`src/rtl/niski_dut.sv`:
```
`default_nettype none
// +----------------------------------------------------------------------------+
// | Module   : niski_dut                                                       |
// | Desc     : Board bring-up block: button sync/LEDs, 32-bit step counter on  |
// |            a 4-digit 7-seg display, optional HD44780 init (NISKI_LCD_EN).  |
// | Revision : 1.0                                                             |
// +----------------------------------------------------------------------------+
module niski_dut #(
    parameter logic [31:0] RESET_PC    = 32'h4000_0000,
    parameter logic [31:0] END_ADDR    = 32'h4000_0538,
    parameter int          REFRESH_DIV = 16,
    parameter int          LCD_DELAY   = 16,
    parameter int          E_CYCLES    = 4
) (
    input  logic       CLK_PIN,
    input  logic [4:0] BTN_PINS,
    output logic [3:0] LED_PINS,
    output logic [6:0] SEVSEG_SEG_PINS,
    output logic [3:0] SEVSEG_SEL_PINS,
    output logic       LCD_RS_PIN,
    output logic       LCD_RW_PIN,
    output logic       LCD_E_PIN,
    output logic [7:0] LCD_DATA_PINS
);

    localparam int c_DIV_W = (REFRESH_DIV > 1) ? $clog2(REFRESH_DIV) : 1;

    generate
        if (REFRESH_DIV < 2 || LCD_DELAY < 1 || E_CYCLES < 1 ||
            LCD_DELAY > 65535 || E_CYCLES > 65535) begin : g_bad_cfg
            $error("niski_dut: timing parameters out of range");
        end
    endgenerate

    // Reset asserts asynchronously from the pin, deasserts on a clock edge.
    logic       w_rst_pin_n;
    logic [1:0] r_rst_sync;
    logic       w_rst_n;

    assign w_rst_pin_n = BTN_PINS[4];

    always_ff @(posedge CLK_PIN or negedge w_rst_pin_n) begin
        if (!w_rst_pin_n) r_rst_sync <= 2'b00;
        else              r_rst_sync <= {r_rst_sync[0], 1'b1};
    end

    assign w_rst_n = r_rst_sync[1];

    logic [3:0] r_btn_meta;
    logic [3:0] r_btn_sync;

    always_ff @(posedge CLK_PIN or negedge w_rst_n) begin
        if (!w_rst_n) begin
            r_btn_meta <= 4'hF;
            r_btn_sync <= 4'hF;
        end else begin
            r_btn_meta <= BTN_PINS[3:0];
            r_btn_sync <= r_btn_meta;
        end
    end

    assign LED_PINS = ~r_btn_sync;

    logic [31:0] r_pc;

    always_ff @(posedge CLK_PIN or negedge w_rst_n) begin
        if (!w_rst_n)                               r_pc <= RESET_PC;
        else if (r_btn_sync[3] && r_pc != END_ADDR) r_pc <= r_pc + 32'd4;
    end

    logic [c_DIV_W-1:0] r_div;
    logic [1:0]         r_digit;

    always_ff @(posedge CLK_PIN or negedge w_rst_n) begin
        if (!w_rst_n) begin
            r_div   <= '0;
            r_digit <= 2'd0;
        end else if (r_div == c_DIV_W'(REFRESH_DIV - 1)) begin
            r_div   <= '0;
            r_digit <= r_digit + 2'd1;
        end else begin
            r_div   <= r_div + 1'b1;
        end
    end

    logic [3:0] w_nibble;
    logic [6:0] w_seg;
    logic [3:0] w_sel;

    always_comb begin
        w_nibble = r_pc[3:0];
        case (r_digit)
            2'd0:    w_nibble = r_pc[3:0];
            2'd1:    w_nibble = r_pc[7:4];
            2'd2:    w_nibble = r_pc[11:8];
            default: w_nibble = r_pc[15:12];
        endcase
    end

    // Active-low segments, {g,f,e,d,c,b,a}.
    always_comb begin
        w_seg = 7'b1111111;
        case (w_nibble)
            4'h0: w_seg = 7'b1000000;
            4'h1: w_seg = 7'b1111001;
            4'h2: w_seg = 7'b0100100;
            4'h3: w_seg = 7'b0110000;
            4'h4: w_seg = 7'b0011001;
            4'h5: w_seg = 7'b0010010;
            4'h6: w_seg = 7'b0000010;
            4'h7: w_seg = 7'b1111000;
            4'h8: w_seg = 7'b0000000;
            4'h9: w_seg = 7'b0010000;
            4'hA: w_seg = 7'b0001000;
            4'hB: w_seg = 7'b0000011;
            4'hC: w_seg = 7'b1000110;
            4'hD: w_seg = 7'b0100001;
            4'hE: w_seg = 7'b0000110;
            default: w_seg = 7'b0001110;
        endcase
    end

    always_comb begin
        w_sel          = 4'b1111;
        w_sel[r_digit] = 1'b0;
    end

    assign SEVSEG_SEG_PINS = w_seg;
    assign SEVSEG_SEL_PINS = w_sel;
    assign LCD_RW_PIN      = 1'b0;

`ifdef NISKI_LCD_EN
    localparam logic [2:0] c_ST_PWR_WAIT = 3'd0;
    localparam logic [2:0] c_ST_SETUP    = 3'd1;
    localparam logic [2:0] c_ST_PULSE    = 3'd2;
    localparam logic [2:0] c_ST_HOLD     = 3'd3;
    localparam logic [2:0] c_ST_DONE     = 3'd4;

    logic [2:0]  r_lcd_state;
    logic [15:0] r_lcd_cnt;
    logic [1:0]  r_cmd_idx;
    logic        r_lcd_e;
    logic        r_lcd_rs;
    logic [7:0]  r_lcd_data;

    function automatic logic [7:0] f_cmd(input logic [1:0] idx);
        case (idx)
            2'd0:    f_cmd = 8'h38;
            2'd1:    f_cmd = 8'h0C;
            2'd2:    f_cmd = 8'h06;
            default: f_cmd = 8'h01;
        endcase
    endfunction

    // Data/RS are loaded on entry to SETUP and only change on leaving HOLD.
    always_ff @(posedge CLK_PIN or negedge w_rst_n) begin
        if (!w_rst_n) begin
            r_lcd_state <= c_ST_PWR_WAIT;
            r_lcd_cnt   <= 16'd0;
            r_cmd_idx   <= 2'd0;
            r_lcd_e     <= 1'b0;
            r_lcd_rs    <= 1'b0;
            r_lcd_data  <= 8'h00;
        end else begin
            case (r_lcd_state)
                c_ST_PWR_WAIT: begin
                    if (r_lcd_cnt == 16'(LCD_DELAY - 1)) begin
                        r_lcd_cnt   <= 16'd0;
                        r_cmd_idx   <= 2'd0;
                        r_lcd_rs    <= 1'b0;
                        r_lcd_data  <= f_cmd(2'd0);
                        r_lcd_state <= c_ST_SETUP;
                    end else begin
                        r_lcd_cnt <= r_lcd_cnt + 16'd1;
                    end
                end
                c_ST_SETUP: begin
                    r_lcd_e     <= 1'b1;
                    r_lcd_cnt   <= 16'd0;
                    r_lcd_state <= c_ST_PULSE;
                end
                c_ST_PULSE: begin
                    if (r_lcd_cnt == 16'(E_CYCLES - 1)) begin
                        r_lcd_e     <= 1'b0;
                        r_lcd_cnt   <= 16'd0;
                        r_lcd_state <= c_ST_HOLD;
                    end else begin
                        r_lcd_cnt <= r_lcd_cnt + 16'd1;
                    end
                end
                c_ST_HOLD: begin
                    if (r_lcd_cnt == 16'(LCD_DELAY - 1)) begin
                        r_lcd_cnt <= 16'd0;
                        if (r_cmd_idx == 2'd3) begin
                            r_lcd_rs    <= 1'b0;
                            r_lcd_data  <= 8'h00;
                            r_lcd_state <= c_ST_DONE;
                        end else begin
                            r_cmd_idx   <= r_cmd_idx + 2'd1;
                            r_lcd_data  <= f_cmd(r_cmd_idx + 2'd1);
                            r_lcd_state <= c_ST_SETUP;
                        end
                    end else begin
                        r_lcd_cnt <= r_lcd_cnt + 16'd1;
                    end
                end
                c_ST_DONE: begin
                    r_lcd_e    <= 1'b0;
                    r_lcd_rs   <= 1'b0;
                    r_lcd_data <= 8'h00;
                end
                default: begin
                    r_lcd_e     <= 1'b0;
                    r_lcd_cnt   <= 16'd0;
                    r_lcd_state <= c_ST_PWR_WAIT;
                end
            endcase
        end
    end

    assign LCD_E_PIN     = r_lcd_e;
    assign LCD_RS_PIN    = r_lcd_rs;
    assign LCD_DATA_PINS = r_lcd_data;
`else
    assign LCD_E_PIN     = 1'b0;
    assign LCD_RS_PIN    = 1'b0;
    assign LCD_DATA_PINS = 8'h00;
`endif

endmodule
`default_nettype wire

```
`config.mk`:
```
export PLATFORM = ihp-sg13g2
export DESIGN_NAME = niski_dut
export DESIGN_NICKNAME = d
export VERILOG_FILES = /design/src/rtl/niski_dut.sv
export SDC_FILE = /design/constraint.sdc
export NUM_CORES = 1
export LEC_CHECK = 0
export ABC_AREA = 1
export BUFFER_PORTS_ARGS = -buffer_cell sg13g2_buf_4
export CORE_MARGIN = 20
export CORE_UTILIZATION = 51
export CTS_CLUSTER_DIAMETER = 80
export CTS_CLUSTER_SIZE = 6
export DETAILED_ROUTE_END_ITERATION = 10
export PLACE_DENSITY = 0.79
export SETUP_SLACK_MARGIN = 0.1
export SYNTH_ARGS = -nofsm -noshare
export SYNTH_HDL_FRONTEND = slang
export SYNTH_SLANG_ARGS = --single-unit
```
`constraint.sdc`:
```
create_clock -name CLK_PIN -period 1.5 [get_ports CLK_PIN]
set_clock_uncertainty 0.05 [all_clocks]
set_input_delay 0.075 -clock CLK_PIN [delete_from_list [all_inputs] [get_ports CLK_PIN]]
set_output_delay 0.075 -clock CLK_PIN [all_outputs]
set_load 0.02 [all_outputs]
```
Word level (Yosys, flattened, before mapping)
Memories as Yosys holds them, arrays and structs flattened.
Index checks and enable logic that the tools add are counted.

word-level totals
  register bits after elaboration = 48
  ROM bits = 112
  input port bits = 6
  output and inout port bits = 26
  logic and storage cells = 25
  memories kept = 1

memory list
  memory           words  width  read ports  clocked after Yosys merged registers in  wr ports  line  RTL
  (no name shown)  16     7      1           0                                        0         103   case (w_nibble)

cells by class
  add/subtract/negate cells = 3
  $lt $le $gt $ge = 2
  equality and inequality tests = 4
  mux-type cells = 4
  bitwise logic cells = 2
  reductions and logical operators = 3

operators with widths
  operator                                                                              number
  32-bit by 3-bit adder with 32-bit output (second input constant)                      1
  32-bit by 31-bit != test with 1-bit output (second input constant)                    1
  4-bit case mux with 3 select lines                                                    1
  4-bit inverter                                                                        2
  4-bit by 1-bit adder with 4-bit output (second input constant)                        1
  4-bit equality test (second input constant)                                           1
  4-bit 2-to-1 mux                                                                      1
  2-bit by 3-bit less-than comparator with 1-bit output (second input constant)         1
  2-bit by 1-bit adder with 2-bit output (second input constant)                        1
  1-bit demux with 2-bit select                                                         1
  2-bit by 1-bit equality test with 1-bit output (second input constant)                1
  2-bit equality test (second input constant)                                           1
  2-bit by 1-bit greater-or-equal comparator with 1-bit output (second input constant)  1
  1-bit logical AND                                                                     2
  2-bit zero test                                                                       1
  1-bit 2-to-1 mux                                                                      1

Depth between registers and ports, before layout
Gate-level depths: netlist of run 1.

  depth in word-level cells = 5
  depth in mapped cells = 14
  depth with buffers taken out = 14

Worst setup path after synthesis of run 1
OpenSTA, ideal clock, no wires.

  kind = reg2reg
  start = reg r_pc[2]
  end = reg r_pc[24]
  setup time = 0.119 ns
  arrival = 1.362 ns
  required time = 1.331 ns
  path slack = -0.030 ns
  cell stages (with the launch flop) = 13
  path buffers = 0
  clock period less this slack = 1.530 ns
  cells stage by stage = dfrbpq_1 > nand2_2 > nor2_2 > nand2_2 > nor2_2 > nand2_2 > nor2_2 > nand3_1 > nor3_2 > nand3_1 > nor3_2 > nand3_1 > nand2_1

on the way
  cells in the longest elaborated chain, start to end = 2
  elaborated cells on any way between the ends = 3
  those cells by class = add/sub: 1; eq/ne: 1; reduce/logical: 1

ends and longest elaborated chain
  what                                                                              line  RTL
  from (decl)                                                                       64    logic [31:0] r_pc;
  from (signal assigned)                                                            68    else if (r_btn_sync[3] && r_pc != END_ADDR) r_pc <= r_pc + 32'd4;
  branches (longest 2 deep; another with 32-bit by 3-bit adder with 32-bit output)  n/a

Parallel ways; which one is timed is not known.
A chain may end at the register's enable or synchronous reset.

Worst setup path in the final report of run 1
  start = reg r_pc[3]
  end = reg r_pc[8]

The elaborated chain is that of the path after synthesis.

==> metrics.md, run 1 <==
| Metric | Value |
|---|---|
| Clk buf depth | `2` |
| Finished Layout Cells | `between 300 and 400` |
| Starting Density | `0.547` |
| Port-buffer cells | `20` |
| Largest net degree at the start of global routing | `9` |
| CTS tree | `built` |
| Total of max-cap violations | `0` |
| Final Hold Vio Count | `0` |
| CP startpoint kind | `flip-flop` |
| First-pass GRT wire length | `11800 µm` |
| Routed WL | `between 7000 and 8000 µm` |
| Initial drt markers | `~150` |
| Warnings from Yosys | `1` |
| H-Tree Depth | `3` |
| Slew @ Worst Pin | `approximately 0.23 ns` |
| Post-synth top area share | `0.561` |
| Setup CP Type | `flip-flop to flip-flop` |
| Max Slew Vio Count | `0` |
| Yosys reg bits | `46` |
| Count of cell types in the netlist | `25` |
| Worst path most repeated cell | `buf_1` |
| Row count | `22` |
| Post-route ant nets | `0` |
| Syn Area/Cell | `~16 µm²` |
| Core area | `7340 µm²` |
| Synth area leader | `dfrbpq_1` |
| Gr ovfl total | `0` |
| Post-route cell area | `about 5500 µm²` |
| F_max | `0.641 GHz` |
| Hold Crit Class | `flip-flop to flip-flop` |
| Tap cells | `0` |
| Worst path bufs/invs | `11` |
| Routability cong. | `roughly 0.47` |
| CP endpoint kind | `flip-flop` |
| Most frequent cells in the layout | `buf_1, dfrbpq_1, nor2_1, buf_4, inv_1` |
| N_diodes | `0` |
| Seq/Total Area, Yosys | `0.561` |
| Metal3 WL | `approximately 2900 µm` |
| NetSw | `slightly below 500 µW` |
| Chip height | `between 100 and 150 µm` |
| DP Area | `~4500 µm²` |
| Hold path depth | `0` |
| Mapped Cells | `about 250` |
| Dominant cells by area after synthesis | `dfrbpq_1, nor2_1, xnor2_1, inv_1, nand2_1` |
| Dpl hpwl | `4840 µm` |
| Cell Area, Synth | `between 4000 and 5000 µm²` |
| Max VDD drop | `approximately 3.8 mV` |
| Rel. slew slack | `0.908` |
| Die W | `about 130 µm` |
| Clock transition at the registers of the reported paths | `approximately 0.05 ns` |
| CP delay by family, top | `buffers and inverters` |
| Most common cell after layout, fill and taps aside | `buf_1` |
| Clock sinks | `46` |
| DP Cell Count | `293` |
| Failing checks | `setup timing` |
| Slowest-stage cell, CP | `dfrbpq_2` |
| Clk pwr share | `0.200` |
| CP cell instances | `nand2_2, nor2_2, nand2_2, nor2_2, buf_1, buf_1, buf_1, buf_1, buf_1, buf_2, buf_2, buf_2, buf_1, buf_1, buf_2, nand2_2, xnor2_1` |
| Metal4 wire length | `~390 µm` |
| Crit-path max cell delay | `approximately 0.2 ns` |
| Critical Path Stages | `17` |
| Initial antenna violation count | `0` |
| Fillers | `325` |
| Vias per cell | `5.30` |
| PwrDens | `around 500 nW/µm²` |
| Pins over their fanout limit | `0` |
| Hold slack | `0.148 ns` |
| Internal power | `about 2200 µW` |
| Layout Nets | `approximately 390` |
| Cells on worst reg2reg path | `17` |
| Data arrival, critical path | `between 1.5 and 2 ns` |
| Critical Path RT | `around 1.6 ns` |
| Lkg Pwr | `between 0.15 and 0.2 µW` |
| RSZ-0062 raised after global routing | `true` |
| Worst Path Max Fanout | `3` |
| Combinational group share of total power | `0.119` |
| Flop pwr share | `0.682` |
| Final setup viols | `10` |
| Avg WL per Cell | `20.3 µm` |
| Layout area overhead | `36.6%` |
| TritonCTS buffer count | `9` |
| Worst skew pair latency | `roughly 0.24 ns` |
| Setup WS post-layout | `-0.0596 ns` |
| # DRC | `0` |
| Switch share | `0.182` |
| Fin crit period | `between 1.5 and 2 ns` |
| Outcome | `complete, but fails checks` |
| Vias in the first global route | `about 1900` |
| Io pins | `32` |
| Die ar. | `around 17000 µm²` |
| Share of cells above drive strength 1 | `0.275` |
| Detailed-route via count | `between 2000 and 2500` |
| Overall Global Routing Usage | `0.0652` |
| DR pass1 iterations | `4` |
| Root Driver | `buf_4` |
| Metal2 wire length | `4520 µm` |
| Period utilization | `1.04` |
metal layers:
metal   vias to the layer above  part of all wire  track usage
Metal5                        -                 0            0
Metal4                        0             0.050      0.00173
Metal3                       71              0.37       0.0890
Metal2                      899              0.58        0.182
Metal1                     1070                 -            -
through the flow:
| step | worst slack, ns | setup TNS [ns] | power, µW | utilization |
|---|---|---|---|---|
| after floorplan | -0.0130 | -0.0207 | 1980 | - |
| after global placement | 0.0799 | 0 | 2020 | 0.611 |
| after CTS | 0.0473 | 0 | 2660 | 0.717 |
| after detailed placement | 0.0329 | 0 | 2030 | 0.611 |
| after global routing | -0.149 | -1.77 | 2780 | 0.747 |
| final | -0.0596 | -0.297 | 2690 | 0.747 |
path summary, 6_finish.rpt:
kind                               start             to  slack (ns)
hold / removal             r_rst_sync[0]  r_rst_sync[1]        0.15
hold reg to reg            r_rst_sync[0]  r_rst_sync[1]        0.15
min in group asynchronous    BTN_PINS[4]  r_rst_sync[0]        0.34
setup reg to reg                 r_pc[3]        r_pc[8]       -0.06
setup / recovery                 r_pc[3]        r_pc[8]       -0.06
max in group asynchronous  r_rst_sync[1]     r_digit[1]        0.60
flip-flops by register name (all words and copies together), names as in the netlist:
signal      count
r_div           4
r_rst_sync      2
r_btn_meta      4
r_pc           30
r_btn_sync      4
r_digit         2
logic make-up after synthesis:
| kind of cell | count (synthesis) | synth area share |
|---|---|---|
| AO/OA/AOI/OAI | 26 | 0.0632 |
| XOR/XNOR | 20 | 0.0723 |
| AND/OR/NAND/NOR | 111 | 0.232 |
| flip-flops | 46 | 0.561 |
| buffers and inverters | 46 | 0.0678 |
| other | 2 | 0.00362 |
power groups by stage:
stage               Combinational [µW]  Clock [µW]  Sequential [µW]
floorplan                          122           0             1850
global placement                   163           0             1860
detailed placement                 166           0             1860
CTS                                274         549             1830
global route                       348         598             1840
finish                             320         537             1830
cell type report:
cell class / instances / area, µm² / share of cell area
Sequential cell: 46 / 2270 / 0.414
Clock inverter: 2 / 10.9 / 0.00198
Timing Repair Buffer: 119 / 1110 / 0.203
Inverter: 35 / 225 / 0.0410
Tie cell: 12 / 87.1 / 0.0159
Clock buffer: 14 / 167 / 0.0304
Multi-Input combinational cell: 157 / 1610 / 0.294
repair_timing:
| item | 4_1_cts | 5_1_grt |
|---|---|---|
| hold endpoints to repair | 6 | 0 |
| endpoints found under the setup margin | 17 | 26 |
| gates resized for setup | 32 | 32 |
| hold buffers | 5 | 0 |
| pin swaps | 10 | 22 |
| setup buffers | 57 | 14 |
synth_stat cells:
master     n
nand4_1    3
nor4_1     2
nor2b_1    9
buf_1     11
tielo      1
nand2_1   25
xnor2_1   13
tiehi      1
nand3b_1   1
inv_1     34
dfrbpq_1  46
nor2_1    47
nor2_2     3
inv_2      1
a22oi_1    4
a221oi_1   2
o21ai_1    7
a21oi_1   13
nor3_1     1
nand3_1   10
xor2_1     7
nor3_2     3
nand2_2    4
and3_1     2
and2_1     1
(Power assumes the default switching activity.)
==> run 2, diff against run 1 <==
ABC_AREA = unset   (was 1)
GPL_TIMING_DRIVEN = 0   (was unset)
==> run 2 against run 1 <==
The run still ends with setup timing unresolved. Routed wire length decreased by 16%. Sequential cell count unchanged. Synthesized area down 0.36%. Clock-buffer cell count is 5 lower.
==> metrics.md, run 2 <==
| Metric | Value |
|---|---|
| Outcome | `complete, but fails checks` |
| Failing checks | `setup timing` |
| Cell Area, Synth | `around 4000 µm²` |
| Max Slew Vio Count | `0` |
| Starting Density | `0.545` |
| Gr ovfl total | `0` |
| Data arrival, critical path | `1.39 ns` |
| Post-synth top area share | `0.563` |
| RSZ-0062 raised after global routing | `true` |
| Cells on worst reg2reg path | `7` |
| Clock transition at the registers of the reported paths | `about 0.040 ns` |
| Clock sinks | `46` |
| Worst skew pair latency | `~0.23 ns` |
| Largest register FFs | `30` |
| Flop pwr share | `0.747` |
| CTS tree | `built` |
| TritonCTS buffer count | `9` |
| Setup CP Type | `flip-flop to output port` |
| Hold Crit Class | `flip-flop to flip-flop` |
| Switch share | `0.165` |
| Period utilization | `1.01` |
| Largest net degree at the start of global routing | `9` |
| Final setup viols | `2` |
| Reg2reg setup slack | `approximately 0.13 ns` |
| Lkg Pwr | `0.173 µW` |
| Biggest register | `r_pc` |
| Initial drt markers | `78` |
| F_max | `0.661 GHz` |
| Final Hold Vio Count | `0` |
| Row count | `22` |
| Routed WL | `about 6600 µm` |
| Vias in the first global route | `1711` |
| Tap cells | `0` |
| Post-route cell area | `between 5000 and 6000 µm²` |
| Io pins | `32` |
| Dpl hpwl | `about 4500 µm` |
| Internal power | `a little over 2000 µW` |
| H-Tree Depth | `3` |
| NetSw | `408 µW` |
| Max VDD drop | `about 3.8 mV` |
| First-pass GRT wire length | `a little over 10000 µm` |
| Mapped Cells | `209` |
| Most common cell after layout, fill and taps aside | `dfrbpq_1` |
| Count of cell types in the netlist | `30` |
| Setup WS post-layout | `-0.0135 ns` |
| CP startpoint kind | `flip-flop` |
| Seq/Total Area, Yosys | `0.563` |
| Hold Crit Start | `r_btn_meta[2]` |
| Layout area overhead | `28.0%` |
| Combinational group share of total power | `0.062` |
| PwrDens | `484 nW/µm²` |
| Warnings from Yosys | `1` |
| Avg WL per Cell | `22.1 µm` |
| Post-route ant nets | `0` |
| N_diodes | `0` |
| DP Worst Slack | `-0.126 ns` |
| Most frequent cells in the layout | `dfrbpq_1, buf_1, buf_4, xnor2_1, xor2_1` |
| Most common cell in the netlist | `dfrbpq_1` |
| Most used flip-flop cell after synthesis | `dfrbpq_1` |
| Port-buffer cells | `20` |
| DP Area | `~4500 µm²` |
| Hold slack | `0.145 ns` |
| Core area | `approximately 7300 µm²` |
| Vias per cell | `between 5 and 6` |
| Die W | `between 100 and 150 µm` |
| Total of max-cap violations | `0` |
| Dominant cells by area after synthesis | `dfrbpq_1, xnor2_1, xor2_1, buf_1, nand2_1` |
| Worst Path Max Fanout | `6` |
| Clk pwr share | `0.192` |
| Root Driver | `buf_4` |
| Hold endpoint | `r_btn_sync[2]` |
| Slew @ Worst Pin | `roughly 0.26 ns` |
| Fin crit period | `approximately 1.5 ns` |
| Rel. slew slack | `0.897` |
| Hold path depth | `0` |
| Crit Reg-Reg Endpoint | `r_pc[30]` |
| Chip height | `about 130 µm` |
| # DRC | `0` |
| CP endpoint kind | `output port` |
| RR Startpoint | `r_pc[3]` |
| Pins over their fanout limit | `0` |
| Share of cells above drive strength 1 | `0.196` |
| Critical Path RT | `1.37 ns` |
| Routability cong. | `~0.48` |
| DR pass1 iterations | `4` |
| Post-synth top cells | `dfrbpq_1, xnor2_1, xor2_1` |
| Initial antenna violation count | `0` |
| Die ar. | `16500 µm²` |
| Detailed-route via count | `around 1600` |
| Overall Global Routing Usage | `0.0565` |
| Yosys reg bits | `between 40 and 50` |
| Syn Area/Cell | `about 19 µm²` |
| Post-layout util | `0.697` |
| Clk buf depth | `2` |
| Synth area leader | `dfrbpq_1` |
| Layout Nets | `just over 300` |
| Worst Setup SP | `r_digit[1]` |
==> run 2: changes by cell type in the layout (fill, tap and decap cells not counted), sizes merged, moves of 5 or more <==
cell / previous run / this run
a21oi: 13 / 3
buf: 128 / 86
inv: 37 / 13
nand2: 29 / 15
nand2b: 0 / 5
nor2: 50 / 13
nor2b: 9 / 4
nor4: 2 / 8
xnor2: 13 / 18
xor2: 7 / 17
==> run 2: worst max-delay path by stage <==
| stage | end | slack [ns] | cells past startpoint |
|---|---|---|---|
| after floorplan | r_pc[30] | 0.10 | 5 |
| after global placement | r_pc[29] | -0.15 | 5 |
| after detailed placement | SEVSEG_SEG_PINS[3] | -0.13 | 8 |
| after CTS | SEVSEG_SEG_PINS[3] | -0.0009 | 10 |
| after global routing | SEVSEG_SEG_PINS[3] | -0.14 | 9 |
| final | SEVSEG_SEG_PINS[6] | -0.01 | 10 |
==> run 2: area by class of cell <==
class / instances / area [µm²]
tie: 12 / 87.1
fill: 345 / 2220
inverter: 11 / 59.9
buffer: 16 / 154
multi-input combinational: 134 / 1580
sequential: 46 / 2260
clock inverter: 2 / 10.9
timing repair buffer: 66 / 844
clock buffer: 9 / 131
==> run 2: routing by layer <==
metal | track usage | vias up | routed length, µm
Metal1 | - | 901 | -
Metal2 | 0.152 | 707 | 3960
Metal3 | 0.0814 | 27 | 2450
Metal4 | 0.000866 | 3 | 132
Metal5 | 0 | - | 12
==> run 2: per-stage QoR <==
stage            TNS, ns  cells  total power, µW
2_1_floorplan          0    219             1940
3_3_place_gp      -0.832    239             1990
3_5_place_dp      -0.837    252             2000
4_1_cts        -0.000889    291             2490
5_1_grt           -0.689    296             2550
6_report         -0.0180    296             2480
==> run 2: cells by family (layout without fill, tap and decap cells) <==
logic type	after synthesis	in the layout	synth area share
buffers and inverters	27	104	0.0440
XOR/XNOR	35	35	0.127
AO/OA/AOI/OAI	12	12	0.0308
other	2	12	0.00363
AND/OR/NAND/NOR	81	81	0.194
multiplexers	6	6	0.0372
flip-flops	46	46	0.563
==> run 2: critical path, cell delays in order, from the launching register on <==
cell	delay, ns
dfrbpq_2	0.20
buf_8	0.07
buf_8	0.06
mux2_1	0.16
buf_1	0.07
a22oi_1	0.07
buf_2	0.11
nor2_1	0.07
mux2_1	0.12
mux2_1	0.14
buf_8	0.09
==> run 2: power by group through the flow <==
stage	combinational [µW]	clock, µW	sequential (µW)
floorplan	89.2	0	1850
global placement	112	0	1880
detailed placement	132	0	1870
CTS	150	487	1850
global route	165	524	1860
finish	153	475	1850
==> run 2: timing repair <==
action	CTS	global route
endpoints found under the hold margin	6	0
resized for setup	23	12
setup endpoints to repair	19	18
setup buffers	23	5
pin swaps	9	12
hold buffers	5	0
==> run 3, diff against run 2 <==
CORE_ASPECT_RATIO = 0.8   (was unset)
==> run 3 against run 2 <==
The flow still finishes with violations (setup timing). Combinational power is essentially flat. Non-clock buffer count grew 6. Die area rose by 0.27%. Critical endpoint is now SEVSEG_SEG_PINS[5]. Largest cell class unchanged. Highest routed layer is now Metal4.
==> metrics.md, run 3 (synthesis results as in run 2) <==
| Metric | Value |
|---|---|
| RSZ-0062 raised after global routing | `true` |
| Clock sinks | `between 40 and 50` |
| Metal4 wire length | `115 µm` |
| Final Hold Vio Count | `0` |
| Root Driver | `buf_4` |
| Worst skew pair latency | `0.23 ns` |
| Row count | `20` |
| Clk pwr share | `0.193` |
| Clock transition at the registers of the reported paths | `roughly 0.050 ns` |
| Overall Global Routing Usage | `0.0573` |
| Final setup viols | `4` |
| Metal2 wire length | `between 3000 and 4000 µm` |
| Hold endpoint | `r_btn_sync[2]` |
| Crit Reg-Reg Endpoint | `r_pc[21]` |
| Total of max-cap violations | `0` |
| Detailed-route via count | `approximately 1700` |
| Register area | `between 2000 and 2500 µm²` |
| Die W | `139 µm` |
| Cells on worst reg2reg path | `7` |
| Worst Path Max Fanout | `6` |
| Combinational group share of total power | `0.061` |
| PwrDens | `a little under 500 nW/µm²` |
| Metal3 WL | `~2800 µm` |
| DR pass1 iterations | `4` |
| Gr ovfl total | `0` |
| Pins over their fanout limit | `0` |
| CP startpoint kind | `flip-flop` |
| Setup CP Type | `flip-flop to output port` |
| Most frequent cells in the layout | `buf_1, dfrbpq_1, buf_4, xnor2_1, xor2_1` |
| Initial antenna violation count | `0` |
| Largest net degree at the start of global routing | `9` |
| CTS tree | `built` |
| Max Slew Vio Count | `0` |
| Layout Nets | `just over 300` |
| Most common cell after layout, fill and taps aside | `buf_1` |
| Chip height | `119 µm` |
| # DRC | `0` |
| Layout area overhead | `28.0%` |
| Hold path depth | `0` |
| Data arrival, critical path | `1.39 ns` |
| Routability cong. | `0.482` |
| Initial drt markers | `approximately 80` |
| Internal power | `2090 µW` |
| Flop pwr share | `0.746` |
| Vias per cell | `5.51` |
| H-Tree Depth | `3` |
| Clk buf depth | `2` |
| Routed WL | `6830 µm` |
| Reg2reg setup slack | `approximately 0.19 ns` |
| Fin crit period | `approximately 1.5 ns` |
| Switch share | `0.168` |
| Largest register FFs | `30` |
| Post-route ant nets | `0` |
| Port-buffer cells | `20` |
| Setup WS post-layout | `-0.0181 ns` |
| Area of the multi-input gates | `1590 µm²` |
| Hold Crit Start | `r_btn_meta[2]` |
| Power, Total | `around 2500 µW` |
| Critical Path RT | `about 1.4 ns` |
| First-pass GRT wire length | `around 11000 µm` |
| Avg WL per Cell | `approximately 23 µm` |
| Period utilization | `1.01` |
| Finished Layout Cells | `around 300` |
| F_max | `about 0.66 GHz` |
| Core area | `7440 µm²` |
| DP Cell Count | `about 250` |
| Tap cells | `0` |
| Io pins | `32` |
| Biggest register | `r_pc` |
| Lkg Pwr | `approximately 0.18 µW` |
| Max VDD drop | `5.80 mV` |
| CP endpoint kind | `output port` |
| Vias in the first global route | `between 1500 and 2000` |
| Hold Crit Class | `flip-flop to flip-flop` |
| Failing checks | `setup timing` |
| RR Startpoint | `r_pc[9]` |
| Die ar. | `16600 µm²` |
| Slew @ Worst Pin | `0.261 ns` |
| Starting Density | `0.538` |
| Rel. slew slack | `0.896` |
| Fillers | `between 300 and 400` |
| TritonCTS buffer count | `9` |
| Outcome | `complete, but fails checks` |
| Dpl hpwl | `between 4000 and 5000 µm` |
| NetSw | `422 µW` |
| Share of cells above drive strength 1 | `0.219` |
| N_diodes | `0` |
[run 3: changes by cell type in the layout (fill, tap and decap cells not counted)]
cell / previous run / this run
nand2b_2: 0 / 1
buf_2: 7 / 10
buf_8: 9 / 8
nand2_2: 0 / 1
dfrbpq_2: 2 / 9
buf_16: 1 / 0
nor3_2: 0 / 1
nor3_1: 4 / 3
dfrbpq_1: 44 / 37
buf_4: 31 / 28
buf_1: 38 / 46
nand2b_1: 5 / 4
nand2_1: 15 / 14
[run 3: through the flow]
step / hold WS [ns] / cell area, µm² / setup TNS (ns) / setup slack (ns) / util
after floorplan: 0.0758 / 4070 / 0 / 0.103 / -
after global placement: 0.134 / 4360 / -0.711 / -0.143 / 0.587
after detailed placement: 0.134 / 4450 / -0.335 / -0.0935 / 0.598
after CTS: 0.147 / 4950 / 0 / 0.0318 / 0.665
after global routing: 0.150 / 5120 / -0.808 / -0.148 / 0.689
final: 0.146 / 5120 / -0.0414 / -0.0181 / 0.689
[run 3: what timing repair did]
item | in CTS | in global routing
resized for setup | 24 | 19
hold buffers | 5 | 0
pin swaps | 9 | 13
endpoints found under the hold margin | 6 | 0
endpoints found under the setup margin | 16 | 18
setup buffers | 23 | 12
[run 3: final cells by class]
| type | count | area share |
|---|---|---|
| clock inverter | 2 | 0.00213 |
| tie | 12 | 0.0170 |
| clock buffer | 9 | 0.0255 |
| buffer | 16 | 0.0273 |
| multi-input combinational | 134 | 0.311 |
| sequential | 46 | 0.443 |
| inverter | 11 | 0.0117 |
| timing repair buffer | 72 | 0.162 |
[run 3: how the worst max path moves through the flow]
stage	from	to	slack, ns	cells past startpoint
final	r_digit[1]	SEVSEG_SEG_PINS[5]	-0.02	10
after global routing	r_digit[1]	SEVSEG_SEG_PINS[3]	-0.15	10
after CTS	r_digit[1]	SEVSEG_SEG_PINS[5]	0.03	10
after detailed placement	r_digit[1]	SEVSEG_SEG_PINS[3]	-0.09	8
after global placement	r_pc[5]	r_pc[30]	-0.14	5
after floorplan	r_btn_sync[3]	r_pc[30]	0.10	5
[run 3: critical path: stages, from the launching register on]
cell      delay, ns
dfrbpq_1       0.18
buf_2          0.08
buf_8          0.08
nor2b_2        0.08
buf_2          0.08
a22oi_1        0.08
buf_2          0.12
and2_1         0.11
nand3b_1       0.15
o21ai_1        0.07
buf_4          0.13
[run 3: power by group through the flow]
stage          logic [µW]  registers, µW  clock network (µW)
6_report              153           1870                 483
5_1_grt               167           1880                 537
4_1_cts               150           1850                 496
3_5_place_dp          137           1870                   0
3_3_place_gp          116           1880                   0
2_1_floorplan        89.2           1850                   0
[run 3: routing by layer]
metal	global-route usage	part of all wire
Metal2	0.147	0.57
Metal3	0.0898	0.41
Metal4	0	0.017
Metal5	0	0
